==> src/rtl/simon_stream_bridge_pkg.sv <==
// Shared types and helpers for the SIMON_96144 stream bridge.
//
// Contents:
//   N_DEFAULT / W_DEFAULT : default SIMON word size and stream word width
//   block_t               : one SIMON block as two N-bit words, [1] is the MS word
//   in_state_t            : input (packer) FSM states
//   out_state_t           : output (unpacker) FSM states
//   words_per_block()     : number of stream words in one 2N-bit block
package simon_stream_bridge_pkg;

    localparam int N_DEFAULT = 48;
    localparam int W_DEFAULT = 16;

    typedef logic [1:0][N_DEFAULT-1:0] block_t;

    typedef enum logic {
        FILL,
        OFFER
    } in_state_t;

    typedef enum logic [1:0] {
        WAIT,
        ACK,
        DRAIN
    } out_state_t;

    // W is expected to divide 2N exactly; there is no partial-block handling.
    function automatic int words_per_block(input int n, input int w);
        return (2 * n) / w;
    endfunction

endpackage

==> src/rtl/simon_stream_bridge_if.sv <==
// Bus bundle between the stream bridge, its stream source/sink and the SIMON core.
//
// Signals:
//   in_word/in_valid/in_ready     upstream W-bit word stream into the bridge
//   out_word/out_valid/out_ready  downstream W-bit result stream out of the bridge
//   blockIN/newData/loadData      block offer handshake towards the core
//   outData/doneData/readData     result return handshake from the core
//
// Modports:
//   slave  : the bridge's view
//   master : the surrounding system's view (stream source, sink and core)
interface simon_stream_bridge_if #(
    parameter int N = 48,
    parameter int W = 16
);

    logic [W-1:0]        in_word;
    logic                in_valid;
    logic                in_ready;

    logic [W-1:0]        out_word;
    logic                out_valid;
    logic                out_ready;

    logic [1:0][N-1:0]   blockIN;
    logic                newData;
    logic                loadData;

    logic [1:0][N-1:0]   outData;
    logic                doneData;
    logic                readData;

    modport slave (
        input  in_word, in_valid, out_ready, loadData, doneData, outData,
        output in_ready, out_word, out_valid, blockIN, newData, readData
    );

    modport master (
        output in_word, in_valid, out_ready, loadData, doneData, outData,
        input  in_ready, out_word, out_valid, blockIN, newData, readData
    );

endinterface

==> src/rtl/simon_word_shifter.sv <==
// Parameterised W-bit-in / TOTAL-bit parallel-load shift register.
// Used as the packer (words shift in at the LS end, so the first word ends up
// in the MS position) and as the unpacker (parallel load, then the MS word is
// presented and the register shifts left one word per transfer).
//
// Ports:
//   clk, rst   clock and synchronous active-high reset (clears the register)
//   load       parallel load of load_data; wins over shift_en
//   load_data  TOTAL-bit value for the parallel load
//   shift_en   shift left by W, shift_in enters at the LS end
//   shift_in   W-bit word shifted in
//   data       top OUT_W bits of the register (OUT_W=TOTAL for the whole block)
module simon_word_shifter #(
    parameter int W     = 16,
    parameter int TOTAL = 96,
    parameter int OUT_W = 96
) (
    input  logic             clk,
    input  logic             rst,
    input  logic             load,
    input  logic [TOTAL-1:0] load_data,
    input  logic             shift_en,
    input  logic [W-1:0]     shift_in,
    output logic [OUT_W-1:0] data
);

    logic [TOTAL-1:0] shreg_d;
    logic [TOTAL-1:0] shreg_q;

    always_comb begin
        shreg_d = shreg_q;
        if (load) begin
            shreg_d = load_data;
        end else if (shift_en) begin
            shreg_d = {shreg_q[TOTAL-W-1:0], shift_in};
        end
    end

    always_ff @(posedge clk) begin
        if (rst) begin
            shreg_q <= '0;
        end else begin
            shreg_q <= shreg_d;
        end
    end

    assign data = shreg_q[TOTAL-1 -: OUT_W];

endmodule

==> src/rtl/simon_stream_bridge.sv <==
// Stream bridge for the SIMON_96144 core.
// Packs WORDS input stream words (MS word first) into one 2N-bit block and
// offers it to the core with newData/loadData. When the core raises doneData
// the result is captured with the readData handshake and streamed back out,
// MS word first. The input and output sides run independently.
//
// Ports:
//   clk   system clock, rising edge
//   rst   synchronous reset, active-high
//   bus   simon_stream_bridge_if.slave: input stream, output stream, and the
//         blockIN/newData/loadData and outData/doneData/readData core handshakes
module simon_stream_bridge
    import simon_stream_bridge_pkg::*;
#(
    parameter int N = N_DEFAULT,
    parameter int W = W_DEFAULT
) (
    input  logic                 clk,
    input  logic                 rst,
    simon_stream_bridge_if.slave bus
);

    localparam int TOTAL = 2 * N;
    localparam int WORDS = words_per_block(N, W);
    localparam int CW    = (WORDS > 1) ? $clog2(WORDS) : 1;
    localparam logic [CW-1:0] LAST_WORD = CW'(WORDS - 1);

    // Input side state
    in_state_t     in_state_d, in_state_q;
    logic [CW-1:0] in_count_d, in_count_q;
    logic          in_ready_d, in_ready_q;
    logic          new_data_d, new_data_q;

    // Output side state
    out_state_t    out_state_d, out_state_q;
    logic [CW-1:0] out_count_d, out_count_q;
    logic          out_valid_d, out_valid_q;
    logic          read_data_d, read_data_q;

    logic             in_accept;
    logic             out_accept;
    logic             out_load;
    logic [TOTAL-1:0] pack_data;
    logic [TOTAL-1:0] core_result;
    logic [W-1:0]     unpack_head;

    // in_ready is only ever high in FILL, so it alone qualifies a transfer.
    assign in_accept  = bus.in_valid && in_ready_q;
    assign out_accept = out_valid_q && bus.out_ready;
    assign core_result = bus.outData;

    simon_word_shifter #(
        .W     (W),
        .TOTAL (TOTAL),
        .OUT_W (TOTAL)
    ) u_packer (
        .clk       (clk),
        .rst       (rst),
        .load      (1'b0),
        .load_data ({TOTAL{1'b0}}),
        .shift_en  (in_accept),
        .shift_in  (bus.in_word),
        .data      (pack_data)
    );

    simon_word_shifter #(
        .W     (W),
        .TOTAL (TOTAL),
        .OUT_W (W)
    ) u_unpacker (
        .clk       (clk),
        .rst       (rst),
        .load      (out_load),
        .load_data (core_result),
        .shift_en  (out_accept),
        .shift_in  ({W{1'b0}}),
        .data      (unpack_head)
    );

    // Input FSM next state. in_ready is registered, so it drops in the cycle
    // the FSM enters OFFER and rises again the cycle after loadData is seen.
    // After reset in_ready_q is 0 while the state is already FILL, which gives
    // the one-cycle delay before the first word can be accepted.
    always_comb begin
        in_state_d = in_state_q;
        in_count_d = in_count_q;
        in_ready_d = in_ready_q;
        new_data_d = new_data_q;
        unique case (in_state_q)
            FILL: begin
                in_ready_d = 1'b1;
                new_data_d = 1'b0;
                if (in_accept) begin
                    if (in_count_q == LAST_WORD) begin
                        in_state_d = OFFER;
                        in_ready_d = 1'b0;
                        new_data_d = 1'b1;
                    end else begin
                        in_count_d = in_count_q + 1'b1;
                    end
                end
            end
            OFFER: begin
                in_ready_d = 1'b0;
                new_data_d = 1'b1;
                if (bus.loadData) begin
                    in_state_d = FILL;
                    in_count_d = '0;
                    in_ready_d = 1'b1;
                    new_data_d = 1'b0;
                end
            end
            default: begin
                in_state_d = FILL;
                in_count_d = '0;
                in_ready_d = 1'b0;
                new_data_d = 1'b0;
            end
        endcase
    end

    always_ff @(posedge clk) begin
        if (rst) begin
            in_state_q <= FILL;
            in_count_q <= '0;
            in_ready_q <= 1'b0;
            new_data_q <= 1'b0;
        end else begin
            in_state_q <= in_state_d;
            in_count_q <= in_count_d;
            in_ready_q <= in_ready_d;
            new_data_q <= new_data_d;
        end
    end

    // Output FSM next state. doneData is only looked at in WAIT, so a result
    // arriving while a previous one drains stays pending in the core.
    always_comb begin
        out_state_d = out_state_q;
        out_count_d = out_count_q;
        out_valid_d = out_valid_q;
        read_data_d = read_data_q;
        out_load    = 1'b0;
        unique case (out_state_q)
            WAIT: begin
                out_valid_d = 1'b0;
                read_data_d = 1'b0;
                if (bus.doneData) begin
                    out_load    = 1'b1;
                    read_data_d = 1'b1;
                    out_state_d = ACK;
                end
            end
            ACK: begin
                read_data_d = 1'b1;
                if (!bus.doneData) begin
                    read_data_d = 1'b0;
                    out_valid_d = 1'b1;
                    out_count_d = '0;
                    out_state_d = DRAIN;
                end
            end
            DRAIN: begin
                out_valid_d = 1'b1;
                if (out_accept) begin
                    if (out_count_q == LAST_WORD) begin
                        out_valid_d = 1'b0;
                        out_count_d = '0;
                        out_state_d = WAIT;
                    end else begin
                        out_count_d = out_count_q + 1'b1;
                    end
                end
            end
            default: begin
                out_state_d = WAIT;
                out_count_d = '0;
                out_valid_d = 1'b0;
                read_data_d = 1'b0;
            end
        endcase
    end

    always_ff @(posedge clk) begin
        if (rst) begin
            out_state_q <= WAIT;
            out_count_q <= '0;
            out_valid_q <= 1'b0;
            read_data_q <= 1'b0;
        end else begin
            out_state_q <= out_state_d;
            out_count_q <= out_count_d;
            out_valid_q <= out_valid_d;
            read_data_q <= read_data_d;
        end
    end

    assign bus.in_ready  = in_ready_q;
    assign bus.newData   = new_data_q;
    assign bus.blockIN   = pack_data;
    assign bus.out_valid = out_valid_q;
    assign bus.out_word  = unpack_head;
    assign bus.readData  = read_data_q;

endmodule

==> src/flat_wrapper.sv <==
// flat-port wrapper written by rule: the top's interface ports become plain ports
module simon_stream_bridge_flat import simon_stream_bridge_pkg::*;
#(
    parameter int N = N_DEFAULT,
    parameter int W = W_DEFAULT
)
  (clk, rst, bus_in_word, bus_in_valid, bus_out_ready, bus_loadData, bus_doneData, bus_outData, bus_in_ready, bus_out_word, bus_out_valid, bus_blockIN, bus_newData, bus_readData);
  simon_stream_bridge_if #(.N(N), .W(W)) bus_i ();
  input  logic clk;
  input  logic rst;
  input wire logic [$bits(bus_i.in_word)-1:0] bus_in_word;
  input wire logic [$bits(bus_i.in_valid)-1:0] bus_in_valid;
  input wire logic [$bits(bus_i.out_ready)-1:0] bus_out_ready;
  input wire logic [$bits(bus_i.loadData)-1:0] bus_loadData;
  input wire logic [$bits(bus_i.doneData)-1:0] bus_doneData;
  input wire logic [$bits(bus_i.outData)-1:0] bus_outData;
  output wire logic [$bits(bus_i.in_ready)-1:0] bus_in_ready;
  output wire logic [$bits(bus_i.out_word)-1:0] bus_out_word;
  output wire logic [$bits(bus_i.out_valid)-1:0] bus_out_valid;
  output wire logic [$bits(bus_i.blockIN)-1:0] bus_blockIN;
  output wire logic [$bits(bus_i.newData)-1:0] bus_newData;
  output wire logic [$bits(bus_i.readData)-1:0] bus_readData;
  assign bus_i.in_word = bus_in_word;
  assign bus_i.in_valid = bus_in_valid;
  assign bus_i.out_ready = bus_out_ready;
  assign bus_i.loadData = bus_loadData;
  assign bus_i.doneData = bus_doneData;
  assign bus_i.outData = bus_outData;
  assign bus_in_ready = bus_i.in_ready;
  assign bus_out_word = bus_i.out_word;
  assign bus_out_valid = bus_i.out_valid;
  assign bus_blockIN = bus_i.blockIN;
  assign bus_newData = bus_i.newData;
  assign bus_readData = bus_i.readData;
  simon_stream_bridge #(.N(N), .W(W)) u_core (.clk(clk), .rst(rst), .bus(bus_i));
endmodule
==> config.mk <==
export PLATFORM = ihp-sg13g2
export DESIGN_NAME = simon_stream_bridge_flat
export DESIGN_NICKNAME = d
export VERILOG_FILES = /design/src/rtl/simon_stream_bridge_pkg.sv /design/src/rtl/simon_stream_bridge_if.sv /design/src/rtl/simon_word_shifter.sv /design/src/rtl/simon_stream_bridge.sv /design/src/flat_wrapper.sv
export SDC_FILE = /design/constraint.sdc
export NUM_CORES = 1
export LEC_CHECK = 0
export BUFFER_PORTS_ARGS = -buffer_cell sg13g2_buf_2
export CAP_MARGIN = 20
export CORE_ASPECT_RATIO = 1.4
export CORE_MARGIN = 20
export CORE_UTILIZATION = 50
export CTS_CLUSTER_DIAMETER = 120
export CTS_CLUSTER_SIZE = 8
export DETAILED_ROUTE_END_ITERATION = 8
export MAX_ROUTING_LAYER = Metal4
export PLACE_DENSITY = 0.74
export SLEW_MARGIN = 20
export SYNTH_ARGS = -nofsm -noshare
export SYNTH_HDL_FRONTEND = slang
export SYNTH_HIERARCHICAL = 1
export SYNTH_SLANG_ARGS = --single-unit
==> constraint.sdc <==
create_clock -name clk -period 1.3 [get_ports clk]
set_input_delay 0.195 -clock clk [delete_from_list [all_inputs] [get_ports clk]]
set_output_delay 0.195 -clock clk [all_outputs]
set_load 0.02 [all_outputs]
==> results of run 1 <==
final cells by class:
type                       instances  area (sq um)  share of cell area (%)
clock buffer                      33          1390                    5.35
clock inverter                     1          10.9                  0.0420
inverter                           5          27.2                   0.105
multi-input combinational        814          8850                    34.1
sequential                       204          9990                    38.6
tie                              317          2300                    8.88
timing repair buffer             354          3350                    12.9
logic make-up after synthesis:
| group | count (synthesis) | share of synthesized area, % |
|---|---|---|
| other cells | 4 | 0.143 |
| simple gates | 416 | 16.9 |
| buf+inv | 110 | 7.30 |
| flops | 204 | 49.1 |
| mux | 196 | 17.5 |
| compound gates | 202 | 9.03 |
registers in the layout, indices dropped and copies added, names as in the netlist:
signal                     cells
u_core/u_packer/data          96
u_core/u_unpacker/shreg_q     96
u_core/in_count_q              3
u_core/out_count_q             3
u_core/out_state_q             2
u_core/bus.in_ready            1
u_core/bus.newData             1
u_core/bus.out_valid           1
u_core/bus.readData            1
critical path, stage by stage, from the launching register on:
cell	delay [ns]
sg13g2_dfrbpq_1	0.22
sg13g2_nand2b_2	0.15
sg13g2_nor2_2	0.07
sg13g2_buf_8	0.11
sg13g2_buf_16	0.07
sg13g2_buf_2	0.12
sg13g2_buf_2	0.14
sg13g2_nand2b_1	0.08
sg13g2_o21ai_1	0.06
sg13g2_nor2_1	0.05
per-layer routing:
| metal | vias to the layer above | routed length, um | GRT usage (%) |
|---|---|---|---|
| Metal5 | - | 0 | - |
| Metal4 | 0 | 555 | 0.296 |
| Metal3 | 91 | 18000 | 14.6 |
| Metal2 | 3646 | 21200 | 21.6 |
| Metal1 | 4820 | - | - |
cells in the final DEF, fill, tap and decap left out, types with 19 or more instances in the layout:
cell / instances
sg13g2_o21ai_1: 195
sg13g2_nor2_1: 194
sg13g2_mux2_1: 196
sg13g2_buf_8: 19
sg13g2_buf_2: 257
sg13g2_nand2b_1: 194
sg13g2_tielo: 113
sg13g2_dfrbpq_1: 204
sg13g2_buf_1: 75
sg13g2_buf_16: 29
sg13g2_tiehi: 204
through the flow:
step | instance area, sq um | util (%) | TNS [ns] | hold slack [ns] | instances
2_1_floorplan | 22600 | - | 0 | 0.282 | 1445
3_3_place_gp | 24500 | 61.4 | 0 | 0.287 | 1690
3_5_place_dp | 24500 | 61.5 | -0.954 | 0.304 | 1692
4_1_cts | 25900 | 65.0 | 0 | 0.0630 | 1726
5_1_grt | 25900 | 65.1 | 0 | 0.0644 | 1728
6_report | 25900 | 65.1 | 0 | 0.0777 | 1728
power breakdown:
part	switching (mW)	total [mW]	internal, mW
clock network	1.85	5.25	3.40
registers	0.210	9.26	9.05
logic	0.931	1.86	0.932
total	2.99	16.4	13.4
worst paths after layout:
| path | startpoint | endpoint | slack (ns) | cells past startpoint |
|---|---|---|---|---|
| min | bus_loadData | u_core/in_count_q[1] | 0.08 | 2 |
| max | u_core/out_state_q[1] | u_core/u_unpacker/shreg_q[82] | 0.10 | 9 |
| min reg2reg | u_core/bus.readData | u_core/bus.readData | 0.30 | 2 |
| max reg2reg | u_core/out_state_q[1] | u_core/u_unpacker/shreg_q[82] | 0.10 | 9 |
repair_timing:
| item | in CTS | in global routing |
|---|---|---|
| setup buffers | 0 | 2 |
| gates resized for setup | 6 | 5 |
| hold buffers | 0 | 0 |
| setup endpoints to repair | 17 | 47 |
==> impl_summary.txt, run 1 <==
----------------------------------------------------
[Timing]
  Number of pins exceeding their max-slew limit in the final report ... 0
  Share of the clock period used by the worst path ... 92.0%
  Highest clock rate ... 836 MHz
  Normalized max-slew margin ... 89.9%
  Max Clock Skew ... 0.00704 ns
  Final WS setup ... 0.104 ns
  Transition time at the pin with the least slew margin ... 0.253 ns
  Max-fanout violation count ... 0
  Total count of hold-check failures in the final report ... 0
  Setup violations, final ... 0
  RSZ-0062 raised after global routing ... no
  Minimum clock period after layout ... 1.20 ns

[Synthesis]
  Synthesized flop and latch total ... 204
  Unique masters post-synth ... 27
  Post-Synthesis Cells ... 1132
  Post-Synthesis Cell Area ... 20300 sq um
  Library cell with the highest instance count after synthesis ... sg13g2_dfrbpq_1
  Share of the synthesized area in the top cell type ... roughly half
  Total number of yosys warnings ... 6
  Library cell occupying the most area in the post-synthesis netlist ... sg13g2_dfrbpq_1
  Syn_area_per_cell ... 18.0 sq um
  Commonest cells in the synthesized netlist ... 204 x sg13g2_dfrbpq_1, 196 x sg13g2_mux2_1, 195 x sg13g2_nand2b_1, 195 x sg13g2_nor2_1, 195 x sg13g2_o21ai_1
  Leading register cell type out of synthesis ... sg13g2_dfrbpq_1
  Share of the yosys chip area belonging to registers ... 49.1%
  Top post-synthesis cells by area ... sg13g2_dfrbpq_1 49%, sg13g2_mux2_1 17%, sg13g2_nand2b_1 8.7%

[Outcome]
  Result of the run ... complete, no violations

[Worst setup path]
  Worst Path Required ... 1.49 ns
  Critical Path Source Type ... flop
  Category of the most critical setup path ... flop to flop
  Worst Path Max Fanout ... 8
  Crit end category ... flop
  Worst endpoint data arrival time ... 1.38 ns

[Route]
  Routed vias/inst ... about 5.0
  Post-detailed-route DRC marker count ... 0
  Total via count after detailed routing ... 8557
  Antenna Nets Post-Route ... 0
  Violation count after the first detailed-route iteration ... between 300 and 400
  Average wire per cell in the routed design ... 23.0 um
  Detailed-routing iteration count for the pre-antenna-repair pass ... 5
  Post-Route WL ... 39700 um

[Clock tree]
  CTS root buffer ... sg13g2_buf_8
  Clock latency of the later-clocked register in the worst-skew pair ... 0.31 ns
  Cts bufs inserted ... 31
  Buffer levels on the longest clock path ... 3
  TritonCTS clock tree ... built
  Clock tree sinks ... about 200
  H-tree lvl count ... 2
  Clk pin slew, worst setup/hold paths ... 0.03 ns

[Power and ir drop]
  Maximum ir drop on the vdd rail ... between 15 and 20 mV
  Leak Pwr ... 1020 nW
  Total Power ... 16.4 mW
  Cell Pwr Density ... about 630 nW/um^2

[GRT]
  Via count of the first global-routing pass ... 9070
  Largest net degree at the start of global routing ... 193
  Overall fraction of global-route tracks in use ... 12.4%
  Number of antenna violations at the first check in global routing ... 0
  First-pass GRT wire length ... 61200 um
  Congestion Overflow GR ... 0

[Floorplan]
  Area of the core ... ~40000 sq um
  Die height ... around 280 um
  Effective utilization at floorplan ... a little over 50%
  Well tap count ... 0
  Die Footprint ... 58700 sq um
  Number of primary I/O pins ... 234
  # rows ... 62
  X dimension of the die ... 210 um

[Place]
  GPL Wtd Cong ... 0.692
  Post-Place Worst Slack ... -0.0991 ns
  Final HPWL DP ... 31100 um
  Number of I/O port buffers ... 233

[Finish]
  Filler Cells Inserted ... 2007
  Count of inserted antenna diode cells ... 0
  Final net count ... around 1800
  Area growth from synthesis to final layout ... 27.4%
  Share of final-layout standard cells stronger than drive strength 1 ... 18.3%

[Job]
  Max capacitance violation total ... 0

[Worst hold path]
  Worst hold-check path type ... input port to flop

----------------------------------------------------
Power figures use the tool's default switching activity.
==> run 2, diff against run 1 <==
ABC_AREA = 1   (was not set)
PLACE_DENSITY = 0.73   (was 0.74)
SETUP_SLACK_MARGIN = 0.1   (was not set)
==> impl_summary.txt, run 2 <==
----------------------------------------------------
[GRT]
  First-pass GRT wire length ... 72900 um
  Number of antenna violations at the first check in global routing ... 0
  Overall fraction of global-route tracks in use ... 13.4%
  Via count of the first global-routing pass ... ~11000
  Largest net degree at the start of global routing ... 99
  Congestion Overflow GR ... 0

[Power and ir drop]
  Switching share of total power ... 19.6%
  Leak Pwr ... 1130 nW
  Switching pwr ... 3.28 mW
  Total Power ... 16.7 mW
  Part of the power in registers ... 55.3%
  Cell Pwr Density ... between 500 and 600 nW/um^2
  Gate power share ... 13.2%
  Proportion of power drawn by the clock network ... a little under a third
  Maximum ir drop on the vdd rail ... 18.1 mV
  Internal Power ... 13.4 mW

[Floorplan]
  X dimension of the die ... 219 um
  # rows ... 65
  Well tap count ... 0
  Number of primary I/O pins ... 234
  Area of the core ... 43900 sq um
  Die Footprint ... 63500 sq um
  Effective utilization at floorplan ... roughly half
  Die height ... 290 um

[Route]
  Average wire per cell in the routed design ... approximately 22 um
  Post-Route WL ... 47600 um
  Total via count after detailed routing ... 10700
  Detailed-routing iteration count for the pre-antenna-repair pass ... 5
  Antenna Nets Post-Route ... 0
  Routed vias/inst ... 4.92
  Violation count after the first detailed-route iteration ... 459
  Post-detailed-route DRC marker count ... 0

[Worst setup path]
  Category of the most critical setup path ... flop to flop
  Crit path launch ... u_core/out_state_q[1]
  Cell-by-cell trace of the critical path ... inv_4, nand2_1, nor2_2, buf_8, nor2_2, buf_8, buf_8, buf_1, nand2_2, nor2b_1, nor2b_2
  Delay of the slowest cell on the worst path ... 0.19 ns
  Worst endpoint data arrival time ... 1.32 ns
  Crit end category ... flop
  Slowest cell on crit path ... sg13g2_dfrbpq_2
  Cell family contributing the most delay on the critical path ... buffers and inverters
  Critical Path Source Type ... flop
  Worst Path Required ... between 1 and 1.5 ns
  Worst flop-to-flop path startpoint ... u_core/out_state_q[1]
  Worst Path Max Fanout ... 8
  Critical path buffers and inverters ... 5
  Critical Path Most Common Cell ... sg13g2_buf_8
  Setup slack, reg-to-reg ... 0.17 ns

[Synthesis]
  Share of the synthesized area in the top cell type ... 44.7%
  Compound-Gate Fraction of Synth Area ... 0.770%
  Xor/xnor cell area share of the yosys netlist ... 0.0649%
  Main combinational cell family by area after synthesis ... simple AND/OR/NAND/NOR gates
  Syn_area_per_cell ... 14.4 sq um
  Share of synthesized area spent on multiplexers ... 0%
  Library cell with the highest instance count after synthesis ... sg13g2_nand2_1
  Post-Synthesis Cell Area ... 22400 sq um
  Unique masters post-synth ... 25
  Synthesized flop and latch total ... 204
  Post-Synthesis Cells ... 1557
  Commonest cells in the synthesized netlist ... 522 x sg13g2_nand2_1, 301 x sg13g2_nor2b_1, 204 x sg13g2_dfrbpq_1
  Top post-synthesis cells by area ... sg13g2_dfrbpq_1 45%, sg13g2_nand2_1 17%, sg13g2_nor2b_1 12%
  Share of the yosys chip area belonging to registers ... ~45%
  Total number of yosys warnings ... 6
  Area share of and/or/nand/nor cells after synthesis ... 45.9%
  Library cell occupying the most area in the post-synthesis netlist ... sg13g2_dfrbpq_1
  Leading register cell type out of synthesis ... sg13g2_dfrbpq_1

[Clock tree]
  Buffer levels on the longest clock path ... 3
  TritonCTS clock tree ... built
  Clock latency of the later-clocked register in the worst-skew pair ... around 0.3 ns
  H-tree lvl count ... 2
  Clk pin slew, worst setup/hold paths ... 0.03 ns
  CTS root buffer ... sg13g2_buf_8
  Cts bufs inserted ... 31
  Clock tree sinks ... 204

[Finish]
  Count of inserted antenna diode cells ... 0
  Area growth from synthesis to final layout ... 25.4%
  Post-Route Utilization ... about 64%
  Highest-count cells in the layout ignoring fill and taps ... 522 x sg13g2_nand2_1, 297 x sg13g2_nor2b_1, 274 x sg13g2_buf_2
  Cell area after layout ... 28100 sq um
  Final net count ... 2287
  Fin cells ... approximately 2200
  Commonest non-fill, non-tap cell in the layout ... sg13g2_nand2_1
  Share of final-layout standard cells stronger than drive strength 1 ... 23.8%

[Timing]
  Transition time at the pin with the least slew margin ... 0.260 ns
  Minimum clock period after layout ... 1.13 ns
  Final WS setup ... 0.168 ns
  Share of the clock period used by the worst path ... between 80 and 90%
  Total count of hold-check failures in the final report ... 0
  Max Clock Skew ... 0.00458 ns
  RSZ-0062 raised after global routing ... yes
  Max-fanout violation count ... 0
  Number of pins exceeding their max-slew limit in the final report ... 0
  Setup violations, final ... 0
  Final setup TNS ... 0 ns
  Normalized max-slew margin ... 89.6%
  Highest clock rate ... 884 MHz
  Worst hold margin ... 0.126 ns

[Place]
  Total instance count after detailed placement ... 2131
  Final HPWL DP ... between 30000 and 40000 um
  Number of I/O port buffers ... 233
  Placed Instance Area ... 26500 sq um
  GPL Wtd Cong ... between 0.6 and 0.7
  Post-Place Worst Slack ... -0.00183 ns

[Worst hold path]
  Hold path startpoint ... bus_loadData
  Worst hold-check path type ... input port to flop

[Job]
  Max capacitance violation total ... 0

[Outcome]
  Result of the run ... complete, no violations

----------------------------------------------------
-- run 2: metal layers --
metal | routed length (um) | global-route usage [%] | part of all wire, %
Metal3 | 20200 | 14.7 | 42
Metal5 | 0 | - | 0
Metal4 | 1300 | 0.358 | 2.7
Metal2 | 26100 | 24.8 | 55
-- run 2: repair_timing --
action / in CTS / in global routing
setup buffers: 1 / 4
endpoints found under the setup margin: 79 / 126
pin swaps: 2 / 1
hold buffers: 0 / 0
gates resized for setup: 5 / 32
-- run 2: worst register-to-register path: stages, from the launching register on --
cell	delay, ns
sg13g2_dfrbpq_2	0.19
sg13g2_inv_4	0.03
sg13g2_nand2_1	0.07
sg13g2_nor2_2	0.09
sg13g2_buf_8	0.11
sg13g2_nor2_2	0.04
sg13g2_buf_8	0.08
sg13g2_buf_8	0.09
sg13g2_buf_1	0.11
sg13g2_nand2_2	0.04
sg13g2_nor2b_1	0.12
sg13g2_nor2b_2	0.04
-- run 2: cell type report --
type                    instances  area (sq um)
multi-input cells            1211         10500
inverters                      15           109
flip-flops and latches        204         10000
clock buffers                  33          1390
clock inverters                 1          10.9
repair buffers                389          3780
tie cells                     317          2300
fillers                      2386         15800
-- run 2: cells by family after synthesis --
group,after synthesis
simple gates,1191
flops,204
buf+inv,138
compound gates,19
other cells,4
xor+xnor,1
-- run 2: power by group through the flow --
stage | logic, mW | registers [mW] | clock network (mW)
2_1_floorplan | 1.56 | 9.33 | 0
3_3_place_gp | 2.07 | 9.30 | 0
3_5_place_dp | 2.11 | 9.31 | 0
4_1_cts | 2.14 | 9.24 | 5.32
5_1_grt | 2.44 | 9.27 | 5.52
6_report | 2.21 | 9.24 | 5.25
-- run 2: path summary, 6_finish.rpt --
check	to	depth (start not counted)
setup / recovery	u_core/u_unpacker/shreg_q[56]	11
hold / removal	u_core/bus.newData	3
setup reg to reg	u_core/u_unpacker/shreg_q[56]	11
hold reg to reg	u_core/out_count_q[2]	2
==> run 3, diff against run 2 <==
RECOVER_POWER = 25   (was not set)
SKIP_LAST_GASP = 1   (was not set)
==> impl_summary.txt, run 3 (synthesis gave the netlist of run 2 again) <==
----------------------------------------------------
[Finish]
  Fin cells ... 2170
  Area growth from synthesis to final layout ... 24.8%
  Highest-count cells in the layout ignoring fill and taps ... 523 x sg13g2_nand2_1, 297 x sg13g2_nor2b_1, 204 x sg13g2_tiehi
  Final net count ... approximately 2300
  Share of final-layout standard cells stronger than drive strength 1 ... 20.2%
  Commonest non-fill, non-tap cell in the layout ... sg13g2_nand2_1
  Filler Cells Inserted ... ~2400
  Count of inserted antenna diode cells ... 0

[Clock tree]
  Cts bufs inserted ... 31
  TritonCTS clock tree ... built
  Clock tree sinks ... between 200 and 250
  Clk pin slew, worst setup/hold paths ... roughly 0.030 ns
  Clock latency of the later-clocked register in the worst-skew pair ... 0.30 ns
  H-tree lvl count ... 2
  CTS root buffer ... sg13g2_buf_8
  Buffer levels on the longest clock path ... 3
  Number of hold buffers added after CTS ... 0

[Route]
  Routed vias/inst ... a little under 5
  Average wire per cell in the routed design ... roughly 22 um
  Total via count after detailed routing ... 10700
  Post-detailed-route DRC marker count ... 0
  Antenna Nets Post-Route ... 0
  Detailed-routing iteration count for the pre-antenna-repair pass ... 5
  Violation count after the first detailed-route iteration ... between 400 and 500
  Post-Route WL ... 47600 um

[Worst setup path]
  Crit end category ... flop
  Critical Path Source Type ... flop
  Worst Path Required ... 1.49 ns
  Slowest cell on crit path ... sg13g2_dfrbpq_2
  Worst endpoint data arrival time ... 1.31 ns
  Cell-by-cell trace of the critical path ... inv_4, nand2_1, nor2_2, buf_8, nor2_2, buf_8, buf_8, buf_4, nand2_2, nor2b_1, nor2b_2
  Delay of the slowest cell on the worst path ... 0.19 ns
  Critical Path Most Common Cell ... sg13g2_buf_8
  Worst Path Max Fanout ... 8
  Category of the most critical setup path ... flop to flop

[Timing]
  Max Clock Skew ... 0.00540 ns
  Transition time at the pin with the least slew margin ... 0.262 ns
  Max-fanout violation count ... 0
  Share of the clock period used by the worst path ... about 87%
  Highest clock rate ... 888 MHz
  Minimum clock period after layout ... about 1.1 ns
  Total count of hold-check failures in the final report ... 0
  Setup violations, final ... 0
  Normalized max-slew margin ... around 90%
  Final setup TNS ... 0 ns
  RSZ-0062 raised after global routing ... yes
  Number of pins exceeding their max-slew limit in the final report ... 0

[Job]
  Max capacitance violation total ... 0

[Floorplan]
  Area of the core ... 43900 sq um
  Number of primary I/O pins ... 234
  Die Footprint ... roughly 64000 sq um
  Effective utilization at floorplan ... 51.0%
  Well tap count ... 0
  # rows ... 65
  X dimension of the die ... 219 um
  Die height ... 290 um

[GRT]
  First-pass GRT wire length ... roughly 73000 um
  Largest net degree at the start of global routing ... ~100
  Via count of the first global-routing pass ... 11000
  Congestion Overflow GR ... 0
  Number of antenna violations at the first check in global routing ... 0
  Overall fraction of global-route tracks in use ... 13.4%

[Worst hold path]
  Worst hold-check path type ... input port to flop

[Place]
  Total instance count after detailed placement ... 2131
  Final HPWL DP ... 37400 um
  Number of I/O port buffers ... 233
  GPL Wtd Cong ... 0.697

[Power and ir drop]
  Maximum ir drop on the vdd rail ... 18.1 mV
  Cell Pwr Density ... 597 nW/um^2
  Leak Pwr ... approximately 1100 nW

[Outcome]
  Result of the run ... complete, no violations

----------------------------------------------------
==> run 3: repair_timing <==
item | 4_1_cts | 5_1_grt
resized for setup | 5 | 32
endpoints found under the setup margin | 79 | 126
setup buffers | 1 | 4
pin swaps | 2 | 1
==> run 3: layer usage <==
layer	wire length [um]	GRT usage, %
Metal2	26100	24.8
Metal3	20200	14.7
Metal4	1290	0.358
Metal5	0	-
==> run 3: path summary, 6_finish.rpt <==
kind,start,endpoint,slack [ns],cells past startpoint
setup / recovery,u_core/out_state_q[1],u_core/u_unpacker/shreg_q[87],0.17,11
hold reg to reg,u_core/out_count_q[2],u_core/out_count_q[2],0.30,2
setup reg to reg,u_core/out_state_q[1],u_core/u_unpacker/shreg_q[87],0.17,11
hold / removal,bus_loadData,u_core/bus.newData,0.12,3
==> run 3: through the flow <==
| step | instance area (sq um) | setup slack [ns] | hold WS, ns | power, mW | utilization, % |
|---|---|---|---|---|---|
| 6_report | 27900 | 0.174 | 0.125 | 16.7 | 63.6 |
| 5_1_grt | 27900 | 0.0834 | 0.114 | 17.2 | 63.6 |
| 4_1_cts | 27900 | 0.106 | 0.0991 | 16.7 | 63.7 |
| 3_5_place_dp | 26500 | -0.00183 | 0.288 | 11.4 | 60.4 |
| 3_3_place_gp | 26500 | 0.0108 | 0.285 | 11.4 | 60.4 |
| 2_1_floorplan | 24600 | 0.215 | 0.248 | 10.9 | - |
==> run 3: layout make-up <==
class | count | area, sq um | area share [%]
clock buffer | 33 | 1390 | 4.97
timing repair buffer | 389 | 3650 | 13.1
multi-input combinational | 1211 | 10500 | 37.5
clock inverter | 1 | 10.9 | 0.0390
tie | 317 | 2300 | 8.24
inverter | 15 | 109 | 0.390
sequential | 204 | 10000 | 35.8
==> run 3: worst max-delay path, delay by kind of cell, from the launching register on <==
family,cells,cell delay (ns)
buffers and inverters,5,0.41
AND/OR/NAND/NOR,6,0.39
flip-flops,1,0.19
==> run 3: power by group <==
group	internal, mW	switching, mW
sequential	9.04	0.206
combinational	0.962	1.22
clock	3.40	1.85
